**src/rtl/heap_root.sv**
```systemverilog
// Root stage of the pipelined top-K min-heap: keeps the minimum, pushes replacements to level 1.
// Insert occupies 3 cycles (in_ready low 2), drops 1 cycle; in_ready low during PUSH/WAIT/INIT or on init_req.
module heap_root #(
  parameter int DATA_WIDTH = 32,
  parameter int KEY_WIDTH  = 16,
  parameter int ADDR_WIDTH = 5,
  parameter int NUM_LEVELS = 5,
  parameter logic [DATA_WIDTH-1:0] INIT_DATA = {2'b01, {(DATA_WIDTH-2){1'b0}}},
  parameter int CNT_WIDTH  = 16
) (
  input  logic                  clk,
  input  logic                  rstn,
  input  logic                  init_req,
  output logic                  init_busy,
  input  logic                  in_valid,
  output logic                  in_ready,
  input  logic [DATA_WIDTH-1:0] in_data,
  output logic [DATA_WIDTH-1:0] root_data,
  output logic                  init_out,
  output logic                  dn_update,
  output logic [ADDR_WIDTH-1:0] dn_addr,
  output logic                  dn_branch,
  output logic [DATA_WIDTH-1:0] dn_data,
  input  logic                  up_we,
  input  logic [ADDR_WIDTH-1:0] up_addr,
  input  logic [DATA_WIDTH-1:0] up_data,
  output logic [CNT_WIDTH-1:0]  accept_cnt,
  output logic [CNT_WIDTH-1:0]  drop_cnt
);

  typedef enum logic [1:0] {IDLE, PUSH, WAIT, INIT} state_t;

  localparam int IW = NUM_LEVELS + 2;
  // Counter runs from INIT_LAST down to 0 inclusive: (1<<NUM_LEVELS)+2 cycles in INIT.
  localparam logic [IW-1:0] INIT_LAST = IW'((1 << NUM_LEVELS) + 1);

  state_t        state, state_nxt;
  logic [IW-1:0] init_cnt;
  logic          take;

  function automatic logic cmp_lt(input logic [DATA_WIDTH-1:0] a, input logic [DATA_WIDTH-1:0] b);
    logic [1:0] fa;
    logic [1:0] fb;
    fa = a[DATA_WIDTH-1:DATA_WIDTH-2];
    fb = b[DATA_WIDTH-1:DATA_WIDTH-2];
    cmp_lt = 1'b0;
    if (fa == 2'b01) begin
      cmp_lt = (fb == 2'b00) || (fb == 2'b11);
    end else if (fa == 2'b00) begin
      if (fb == 2'b11)      cmp_lt = 1'b1;
      else if (fb == 2'b00) cmp_lt = a[KEY_WIDTH-1:0] < b[KEY_WIDTH-1:0];
    end
  endfunction

  assign take = (in_data[DATA_WIDTH-1:DATA_WIDTH-2] == 2'b00) && cmp_lt(root_data, in_data);

  always_ff @(posedge clk or negedge rstn) begin
    if (!rstn) state <= IDLE;
    else       state <= state_nxt;
  end

  always_comb begin
    state_nxt = state;
    case (state)
      IDLE: begin
        if (init_req)              state_nxt = INIT;
        else if (in_valid && take) state_nxt = PUSH;
      end
      PUSH: state_nxt = WAIT;
      WAIT: state_nxt = IDLE;
      INIT: if (init_cnt == '0) state_nxt = IDLE;
      default: state_nxt = IDLE;
    endcase
  end

  always_comb begin
    in_ready  = (state == IDLE) && !init_req;
    dn_addr   = '0;
    dn_branch = 1'b0;
  end

  always_ff @(posedge clk or negedge rstn) begin
    if (!rstn) begin
      root_data  <= '0;
      dn_update  <= 1'b0;
      dn_data    <= '0;
      init_out   <= 1'b0;
      init_busy  <= 1'b0;
      init_cnt   <= '0;
      accept_cnt <= '0;
      drop_cnt   <= '0;
    end else begin
      case (state)
        IDLE: begin
          if (init_req) begin
            init_out   <= 1'b1;
            init_busy  <= 1'b1;
            root_data  <= INIT_DATA;
            init_cnt   <= INIT_LAST;
            accept_cnt <= '0;
            drop_cnt   <= '0;
          end else if (in_valid) begin
            if (take) begin
              root_data <= in_data;
              dn_data   <= in_data;
              dn_update <= 1'b1;
              if (accept_cnt != '1) accept_cnt <= accept_cnt + CNT_WIDTH'(1);
            end else if (drop_cnt != '1) begin
              drop_cnt <= drop_cnt + CNT_WIDTH'(1);
            end
          end
        end
        PUSH: dn_update <= 1'b0;
        // Level 1 writes back a smaller child only when it swapped at the root slot.
        WAIT: if (up_we && (up_addr == '0)) root_data <= up_data;
        INIT: begin
          init_out <= 1'b0;
          if (init_cnt == '0) init_busy <= 1'b0;
          else                init_cnt  <= init_cnt - IW'(1);
        end
        default: ;
      endcase
    end
  end

endmodule

```
**config.mk**
```make
export PLATFORM = ihp-sg13g2
export DESIGN_NAME = heap_root
export DESIGN_NICKNAME = d
export VERILOG_FILES = /design/src/rtl/heap_root.sv
export SDC_FILE = /design/constraint.sdc
export NUM_CORES = 1
export LEC_CHECK = 0
export BUFFER_PORTS_ARGS = -buffer_cell sg13g2_buf_2
export CAP_MARGIN = 10
export CORE_MARGIN = 24
export CORE_UTILIZATION = 49
export DETAILED_ROUTE_END_ITERATION = 10
export GPL_ROUTABILITY_DRIVEN = 0
export GPL_TIMING_DRIVEN = 0
export PLACE_DENSITY_LB_ADDON = 0.2
export SLEW_MARGIN = 0
export SYNTH_ARGS = -nofsm -noshare
export SYNTH_HDL_FRONTEND = slang
export SYNTH_SLANG_ARGS = --single-unit
```
**constraint.sdc**
```tcl
create_clock -name clk -period 1.7 [get_ports clk]
set_input_delay 0.34 -clock clk [delete_from_list [all_inputs] [get_ports clk]]
set_output_delay 0.34 -clock clk [all_outputs]
set_load 0.02 [all_outputs]
```
==> impl_metrics.toml, run 1 <==
[sta]
worst_pin_slew_ns = 0.268
relSlewSlack_pct = 89.3
fin_ws_ns = -0.274
whs_ns = 0.237
fin_worst_skew_ns = 0.0118
tns_ns = -12.78
finalCritPeriodShare_pct = 116
finalCriticalPeriod_ns = 1.97
rsz0062_at_grt = "yes"
maxSlewViolCount = 0
finalSetupViolations = 87
drv_fanout = 1
finalHoldViolations = 0
fmax_ghz = 0.507

[die]
die_h_um = 197
core.rowCount = 38
start_util_pct = 50.9
nWellTaps = 0
core_mm2 = 0.0214
io_pins = 180
die_w_um = 197
dieArea_mm2 = 0.0389

[synth]
synth_cell_types = 34
syn_area_mm2 = 0.0109
synth_cells = 652
syn_area_per_cell_um2 = 16.7
yosysSeqAreaShare_pct = 48.4
synthFlopType = "dfrbpq_1"
synth_warnings = 1
synth_top_area_cell = "dfrbpq_1"
synth_xor_area_share_pct = 0.399
synthTopCellsByArea = "dfrbpq_1 48%, mux2_1 11%, nand2_1 5.9%"
synth-compound-area-share_pct = 10.6
synth_comb_area_leader = "simple AND/OR/NAND/NOR gates"
synth.area.mux_share_pct = 11.0
synth_seq_cells = 108
yosysTopAreaCellShare_pct = 48.4
synthSimpleGateAreaFrac_pct = 22.7

[pwr]
power.density_mw_per_mm2 = 805
leakagePower_nw = 534
irDropWorstVdd_v = 0.0286

[setup_path]
start_kind = "register"
cp-end-kind = "register"
cp_top_family = "buffers and inverters"
cp_max_fo = 8
critPathKind = "register to register"
crit_buf_inv = 5
cp_common_cell = "buf_16"
slowest_delay_ns = 0.21
crit_slowest_cell = "a221oi_1"
path_cells = "nor2b_2 -> nor4_2 -> a221oi_1 -> nor2_2 -> nor4_2 -> buf_4 -> nand2_2 -> buf_16 -> a221oi_1 -> buf_8 -> buf_16 -> buf_16 -> mux2_1"
cp.required_ns = 1.89
arrival_ns = 2.16

[clock_network]
cts_hold_buf = 0
cts_inserted_buffers = 17
cts.clk_slew.worst_paths_ns = 0.03
clockBufferDepth = 2
worstSkewPairLatency_ns = 0.30
cts_root_buf = "buf_8"
cts_tree = "built"
htree_levels = 4
cts_num_sinks = 108

[routing]
wirelength_mm = 30.4
routedWlPerCell_um = 31.8
antenna_left = 0
drt_iter0_drc = 382
num_vias = 6055
drc_errors = 0
drt_first_pass_iters = 5
viasPerCell = 6.33

[layout]
final_cell_mix = "189 x buf_2, 117 x buf_1, 103 x dfrbpq_1"
syn2layout_area_growth_pct = 34.5
layout_commonest_cell = "buf_2"
instances_no_fill = 956
fillCellCount = 1042
final_net_count = 1028
layout-drive-gt1-share_pct = 27.7
n_antenna_cell = 0

[status]
outcome = "finished, violations left"
violations = "max-fanout violations, negative setup slack"

[grt]
grt_pass1_wl_mm = 45.3
antenna_found_initial = 0
grt_pass1_vias = 6167
grt_max_degree = 17
overflow = 0
grt_use_total_pct = 10.3

[place]
port_buffers = 172
post-dp-hpwl_mm = 23.3
dp_cells = 887
place_ws_ns = -0.994

[job]
max-cap-violations = 0

[min_path]
hp-class = "input port to register"
==> where the power goes <==
group          internal (mW)  switching [mW]  total (mW)
sequential              4.74           0.470        5.21
combinational           2.13            2.32        4.45
clock                   1.42           0.743        2.16
total                   8.29            3.53        11.8
==> cell families after synthesis <==
family,after synthesis
multiplexers,66
buffers and inverters,87
other,1
AND/OR/NAND/NOR,273
AO/OA/AOI/OAI,114
XOR/XNOR,3
flip-flops,108
==> state kept, by name (all words and copies together) (netlist names) <==
| register | count |
|---|---|
| accept_cnt | 16 |
| dn_data | 32 |
| init_busy | 1 |
| state | 2 |
| init_out | 1 |
| dn_update | 1 |
| init_cnt | 7 |
| root_data | 32 |
| drop_cnt | 16 |
==> layer usage <==
layer	part of all wire [%]	vias to the layer above	routed length, um	GRT usage (%)
Metal3	44	269	13200	16.2
Metal1	-	2973	-	-
Metal5	0.12	-	36	0
Metal2	51	2802	15400	25.6
Metal4	5.7	11	1730	0.477
==> Yosys cell counts (3+ instances only) <==
cell and count:
nand2b_1 11, buf_1 40, nor4_1 13, or2_1 5, o21ai_1 53, a22oi_1 10, a21oi_1 28, inv_1 30
nand4_1 20, dfrbpq_1 108, buf_4 3, nor4_2 3, and2_1 14, buf_2 10, mux2_1 66, nand3b_1 8
nor2_1 21, a21o_1 10, nand3_1 31, buf_16 3, and4_1 7, nand2_1 89, and3_1 4, a221oi_1 13
nor2b_1 20, nor3_1 22
==> stage by stage <==
step / area, um^2 / power, mW / util (%)
2_1_floorplan: 11000 / 7.66 / -
3_3_place_gp: 12500 / 8.99 / 58.4
3_5_place_dp: 13000 / 9.25 / 60.4
4_1_cts: 14500 / 11.8 / 67.6
5_1_grt: 14700 / 12.4 / 68.5
6_report: 14700 / 11.8 / 68.5
==> worst paths after layout <==
| check | from | to | slack, ns | cells past startpoint |
|---|---|---|---|---|
| max in group asynchronous | rstn | dn_data[17] | 0.59 | 5 |
| min in group asynchronous | rstn | root_data[28] | 0.47 | 3 |
| max reg2reg | root_data[14] | root_data[10] | -0.27 | 13 |
| min reg2reg | dn_data[31] | dn_data[31] | 0.27 | 1 |
| min | in_data[17] | dn_data[17] | 0.24 | 2 |
| max | root_data[14] | root_data[10] | -0.27 | 13 |
==> layout make-up <==
type                    count  area (um^2)  area share [%]
clock buffers              17          749            5.10
clock inverters             4         21.8           0.148
plain buffers              53          624            4.25
tie cells                   6         43.5           0.297
multi-input cells         456         4970            33.8
inverters                  30          163            1.11
repair buffers            282         2810            19.2
flip-flops and latches    108         5300            36.1
==> what timing repair did <==
item	in CTS	in global routing
setup buffers	57	18
endpoints found under the setup margin	94	103
pin swaps	27	26
resized for setup	68	32
No activity file was read; power rests on OpenSTA's default activity.
==> inputs of run 2 (changes only) <==
CORE_UTILIZATION = 38   (was 49)
==> run 2 against run 1 <==
Largest cell class unchanged. Register-to-register slack gained 0.095 ns. The flow still finishes with violations (max-fanout violations, negative setup slack). Setup slack better by 0.095 ns. Highest routed layer is now Metal4. Fmax increased by 5.1%.
==> impl_metrics.toml, run 2 (synthesis gave the netlist of run 1 again) <==
[status]
outcome = "finished, violations left"
violations = "max-fanout violations, negative setup slack"

[die]
dieArea_mm2 = 0.0473
die_h_um = 218
core.rowCount = 44
start_util_pct = 38.8
core_mm2 = 0.0282
io_pins = 180
nWellTaps = 0
die_w_um = 218

[min_path]
worstHoldPathCells = 2
whs_endpoint = "dn_data[20]"
hold_start = "in_data[20]"
hp-class = "input port to register"

[setup_path]
cp-end-kind = "register"
cp.required_ns = 1.88
arrival_ns = 2.06
reg2reg_setup_slack_ns = -0.18
r2r-end = "dn_data[25]"
rr_startpoint = "root_data[14]"
start_kind = "register"
cp_max_fo = 8
critPathKind = "register to register"
worstRegToRegCells = 16

[routing]
dr_wl_metal4_um = 719
drt_iter0_drc = 311
wl_metal2_mm = 16.0
antenna_left = 0
num_vias = 5829
routedWlPerCell_um = 32.1
drc_errors = 0
wirelength_mm = 30.8
drt_first_pass_iters = 4
viasPerCell = 6.07
dr_wl_metal3_mm = 14.1

[clock_network]
cts_tree = "built"
cts_root_buf = "buf_8"
cts_num_sinks = 108
cts_hold_buf = 0
clockBufferDepth = 2
worstSkewPairLatency_ns = 0.30
cts.clk_slew.worst_paths_ns = 0.03
cts_inserted_buffers = 17
htree_levels = 4

[grt]
grt_pass1_vias = 6059
grt_pass1_wl_mm = 45.3
grt_use_total_pct = 8.53
antenna_found_initial = 0
grt_max_degree = 17
overflow = 0

[pwr]
p_sw_mw = 3.55
internal_power_mw = 8.44
p_sw_share_pct = 29.6
power.density_mw_per_mm2 = 788
seqPwrFrac_pct = 43.1
irDropWorstVdd_v = 0.0127
p_clk_share_pct = 18.1
leakagePower_nw = 923
p_comb_share_pct = 38.8

[sta]
tns_ns = -11.57
maxSlewViolCount = 0
drv_fanout = 1
finalHoldViolations = 0
fin_worst_skew_ns = 0.00488
fmax_ghz = 0.532
worst_pin_slew_ns = 0.287
finalCriticalPeriod_ns = 1.88
rsz0062_at_grt = "yes"
relSlewSlack_pct = 88.5
finalCritPeriodShare_pct = 110
fin_ws_ns = -0.178
finalSetupViolations = 92

[place]
post-dp-hpwl_mm = 23.9
port_buffers = 172
placed_area_mm2 = 0.0130

[layout]
layout-drive-gt1-share_pct = 29.3
final_cell_mix = "195 x buf_2, 105 x dfrbpq_1, 101 x buf_1"
n_antenna_cell = 0
syn2layout_area_growth_pct = 39.3
finalInstanceArea_mm2 = 0.0152
final_net_count = 1032
reg.largest.list = "dn_data: 32 flops, root_data: 32 flops"
layout_commonest_cell = "buf_2"

[job]
max-cap-violations = 0
-- run 2: cell count changes in the layout (fill, tap and decap cells not counted), moves of 3 or more --
cell,change
buf_1,-16
buf_16,+12
buf_2,+6
buf_8,+4
nand2_1,-3
nand2_2,+3
-- run 2: layout make-up --
cell class / count / area (um^2)
repair buffers: 285 / 3270
multi-input cells: 456 / 4960
clock inverters: 4 / 21.8
fillers: 1600 / 13000
clock buffers: 17 / 749
flip-flops and latches: 108 / 5300
tie cells: 6 / 43.5
plain buffers: 54 / 711
inverters: 30 / 163
-- run 2: how the worst max path moves through the flow --
stage / startpoint / to / cells after the start
6_report: root_data[14] / dn_data[25] / 16
4_1_cts: root_data[14] / root_data[27] / 13
3_5_place_dp: in_data[15] / root_data[28] / 15
2_1_floorplan: in_data[15] / root_data[11] / 11
3_3_place_gp: in_data[15] / root_data[27] / 12
5_1_grt: root_data[14] / drop_cnt[3] / 14
-- run 2: per-stage QoR --
step	power, mW	hold WS [ns]	worst slack, ns	util (%)	cells
after floorplan	7.66	0.270	-0.127	-	657
after global placement	9.08	0.264	-0.635	44.5	829
after detailed placement	9.28	0.266	-1.13	46.0	888
after CTS	11.9	0.210	-0.229	52.2	953
after global routing	12.6	0.208	-0.325	54.0	960
final	12.0	0.238	-0.178	54.0	960
-- run 2: repair_timing --
action	4_1_cts	5_1_grt
pin swaps	20	25
endpoints found under the setup margin	96	99
setup buffers	55	25
gates cloned	0	0
gates resized for setup	92	53
-- run 2: power groups by stage --
| stage | clock (mW) | combinational, mW | sequential [mW] |
|---|---|---|---|
| 2_1_floorplan | 0 | 2.09 | 5.57 |
| 3_3_place_gp | 0 | 3.89 | 5.19 |
| 3_5_place_dp | 0 | 4.09 | 5.19 |
| 4_1_cts | 2.21 | 4.53 | 5.17 |
| 5_1_grt | 2.30 | 5.02 | 5.27 |
| 6_report | 2.17 | 4.65 | 5.17 |
-- run 2: metal layers --
layer / GRT usage, % / up-vias / part of all wire, %
Metal5: 0 / - / 0
Metal4: 0 / 0 / 2.3
Metal3: 14.0 / 114 / 46
Metal2: 20.8 / 2732 / 52
Metal1: - / 2983 / -
-- run 2: critical path, cell delays in order (launching register included) --
cell and delay, ns:
dfrbpq_2 0.19, buf_2 0.08, nor2b_2 0.03, nor4_2 0.15, buf_1 0.11, nand4_1 0.13, nor3_2 0.13, o21ai_1 0.12
buf_1 0.10, buf_2 0.08, buf_8 0.08, nand3_1 0.04, buf_2 0.11, buf_16 0.10, buf_16 0.07, buf_16 0.07
mux2_1 0.15
==> inputs of run 3 (changes only) <==
ABC_AREA = 1   (was not set)
==> run 3 against run 2 <==
The flow still finishes with violations (max-fanout violations, negative setup slack). Core utilization grew 5.0 points. Final area grew 5.9%. Clock power grew 5%. Highest routed layer is now Metal5. Setup slack gained 0.053 ns. Fmax grew 2.9%. Critical endpoint is now drop_cnt[6]. Power grew 2.5%. Largest cell class unchanged.
==> impl_metrics.toml, run 3 <==
[setup_path]
worstRegToRegCells = 21
cp_max_fo = 2
arrival_ns = 2.00
critPathKind = "register to register"
rr_startpoint = "drop_cnt[1]"
reg2reg_setup_slack_ns = -0.13
r2r-end = "drop_cnt[6]"
cp.required_ns = 1.88
start_kind = "register"
cp-end-kind = "register"

[die]
die_h_um = 216
dieArea_mm2 = 0.0467
io_pins = 180
core.rowCount = 43
start_util_pct = 39.3
die_w_um = 216
nWellTaps = 0
core_mm2 = 0.0273

[synth]
yosysSeqAreaShare_pct = 49.3
synth_seq_cells = 108
syn_area_per_cell_um2 = 14.2
yosys-top-cells-count = "179 x nand2_1, 108 x dfrbpq_1, 80 x inv_1, 72 x nand3_1, 47 x buf_1"
syn_area_mm2 = 0.0107
synth_cells = 757
synth_top_area_cell = "dfrbpq_1"
synthFlopType = "dfrbpq_1"
synth_most_common_cell = "nand2_1"
synth_cell_types = 26
synthTopCellsByArea = "dfrbpq_1 49%, nand2_1 12%, nand3_1 6.1%"
synth_warnings = 1
yosysTopAreaCellShare_pct = 49.3

[job]
max-cap-violations = 0

[sta]
finalSetupViolations = 32
fmax_ghz = 0.548
worst_pin_slew_ns = 0.274
drv_fanout = 1
fin_ws_ns = -0.125
maxSlewViolCount = 0
finalCriticalPeriod_ns = 1.83
fin_worst_skew_ns = 0.00707
rsz0062_at_grt = "yes"
whs_ns = 0.210
relSlewSlack_pct = 89.1
finalHoldViolations = 0
finalCritPeriodShare_pct = 107

[layout]
layout-drive-gt1-share_pct = 35.7
n_antenna_cell = 0
final_cell_mix = "228 x buf_1, 187 x buf_2, 143 x nand2_2"
layout_commonest_cell = "buf_1"
final_net_count = 1245
syn2layout_area_growth_pct = 50.2
reg.largest.list = "dn_data: 32 flops, root_data: 32 flops"

[min_path]
worstHoldPathCells = 3
hp-class = "input port to register"
hold_start = "in_data[1]"
whs_endpoint = "dn_data[1]"

[grt]
grt_pass1_wl_mm = 48.8
antenna_found_initial = 0
grt_use_total_pct = 9.22
grt_max_degree = 17
grt_pass1_vias = 6769
overflow = 0

[clock_network]
cts_root_buf = "buf_8"
cts_num_sinks = 108
clockBufferDepth = 2
cts_inserted_buffers = 17
cts.clk_slew.worst_paths_ns = 0.03
worstSkewPairLatency_ns = 0.31
cts_hold_buf = 0
cts_tree = "built"
htree_levels = 4

[routing]
drt_first_pass_iters = 4
viasPerCell = 5.43
num_vias = 6435
dr_wl_metal3_mm = 13.8
dr_wl_metal4_um = 849
drt_iter0_drc = 426
wirelength_mm = 32.8
drc_errors = 0
antenna_left = 0
routedWlPerCell_um = 27.7
wl_metal2_mm = 18.1

[place]
port_buffers = 171
post-dp-hpwl_mm = 23.7

[status]
outcome = "finished, violations left"
violations = "max-fanout violations, negative setup slack"

[pwr]
irDropWorstVdd_v = 0.0160
leakagePower_nw = 818
total_power_mw = 12.3
power.density_mw_per_mm2 = 763
-- run 3: changes by cell type in the layout (fill, tap and decap cells not counted), moves of 13 or more --
cell,before,now
a21oi_1,25,9
a221oi_1,13,0
buf_1,101,228
inv_1,34,81
mux2_1,66,0
nand2_2,7,143
nand3_1,31,72
nor2_1,18,36
nor2b_1,19,2
xnor2_1,1,14
-- run 3: stage by stage --
| stage | setup TNS, ns | utilization, % | worst slack [ns] | area, um^2 | instances |
|---|---|---|---|---|---|
| floorplan | -0.201 | - | -0.0201 | 10800 | 762 |
| global placement | -78.43 | 45.2 | -0.631 | 12300 | 933 |
| detailed placement | -55.37 | 46.7 | -0.847 | 12800 | 990 |
| CTS | -1.88 | 55.8 | -0.153 | 15200 | 1193 |
| global route | -12.80 | 59.0 | -0.243 | 16100 | 1184 |
| finish | -2.43 | 59.0 | -0.125 | 16100 | 1184 |
-- run 3: cells by family after synthesis --
| kind of cell | count (synthesis) | synth area share, % |
|---|---|---|
| AND/OR/NAND/NOR | 422 | 33.5 |
| buffers and inverters | 135 | 8.15 |
| flip-flops | 108 | 49.3 |
| AO/OA/AOI/OAI | 77 | 7.13 |
| XOR/XNOR | 14 | 1.89 |
| other | 1 | 0.0676 |
-- run 3: final cells by class --
| cell class | instances | area, um^2 |
|---|---|---|
| fill | 1493 | 11200 |
| sequential | 108 | 5310 |
| multi-input combinational | 513 | 5010 |
| timing repair buffer | 394 | 3830 |
| clock buffer | 28 | 829 |
| buffer | 49 | 615 |
| inverter | 82 | 466 |
| tie | 6 | 43.5 |
| clock inverter | 4 | 21.8 |
-- run 3: worst max path at each step --
stage | endpoint | from | depth (start not counted)
after floorplan | accept_cnt[10] | accept_cnt[1] | 22
after global placement | dn_data[29] | in_data[3] | 24
after detailed placement | accept_cnt[9] | in_data[3] | 25
after CTS | drop_cnt[8] | drop_cnt[0] | 21
after global routing | drop_cnt[6] | drop_cnt[0] | 22
final | drop_cnt[6] | drop_cnt[1] | 21
-- run 3: worst max-delay path, cell delays in order (launching register included) --
cell	delay [ns]
dfrbpq_2	0.19
nand2_2	0.06
inv_2	0.03
nand2_2	0.05
nor2_2	0.08
nand2_2	0.07
nor2_2	0.08
nand2_2	0.07
nor2_2	0.08
nand2_2	0.07
nor2_2	0.07
nand2_2	0.06
nor2_2	0.07
nand2_2	0.06
nor4_2	0.13
nor2_1	0.07
nand2_2	0.04
nand2_2	0.07
buf_8	0.09
buf_16	0.07
buf_1	0.09
o21ai_1	0.08
-- run 3: timing repair --
item,in CTS,in global routing
resized for setup,71,162
pin swaps,23,26
setup endpoints to repair,96,97
setup buffers,188,21
-- run 3: power breakdown --
group	internal, mW	switching, mW
Clock	1.49	0.790
Combinational	2.15	2.55
Sequential	4.84	0.466
Total	8.48	3.81
-- run 3: layer usage --
layer	global-route usage, %	share of wire (%)
Metal2	23.2	55
Metal3	14.3	42
Metal4	0.370	2.6
Metal5	0	0.0030
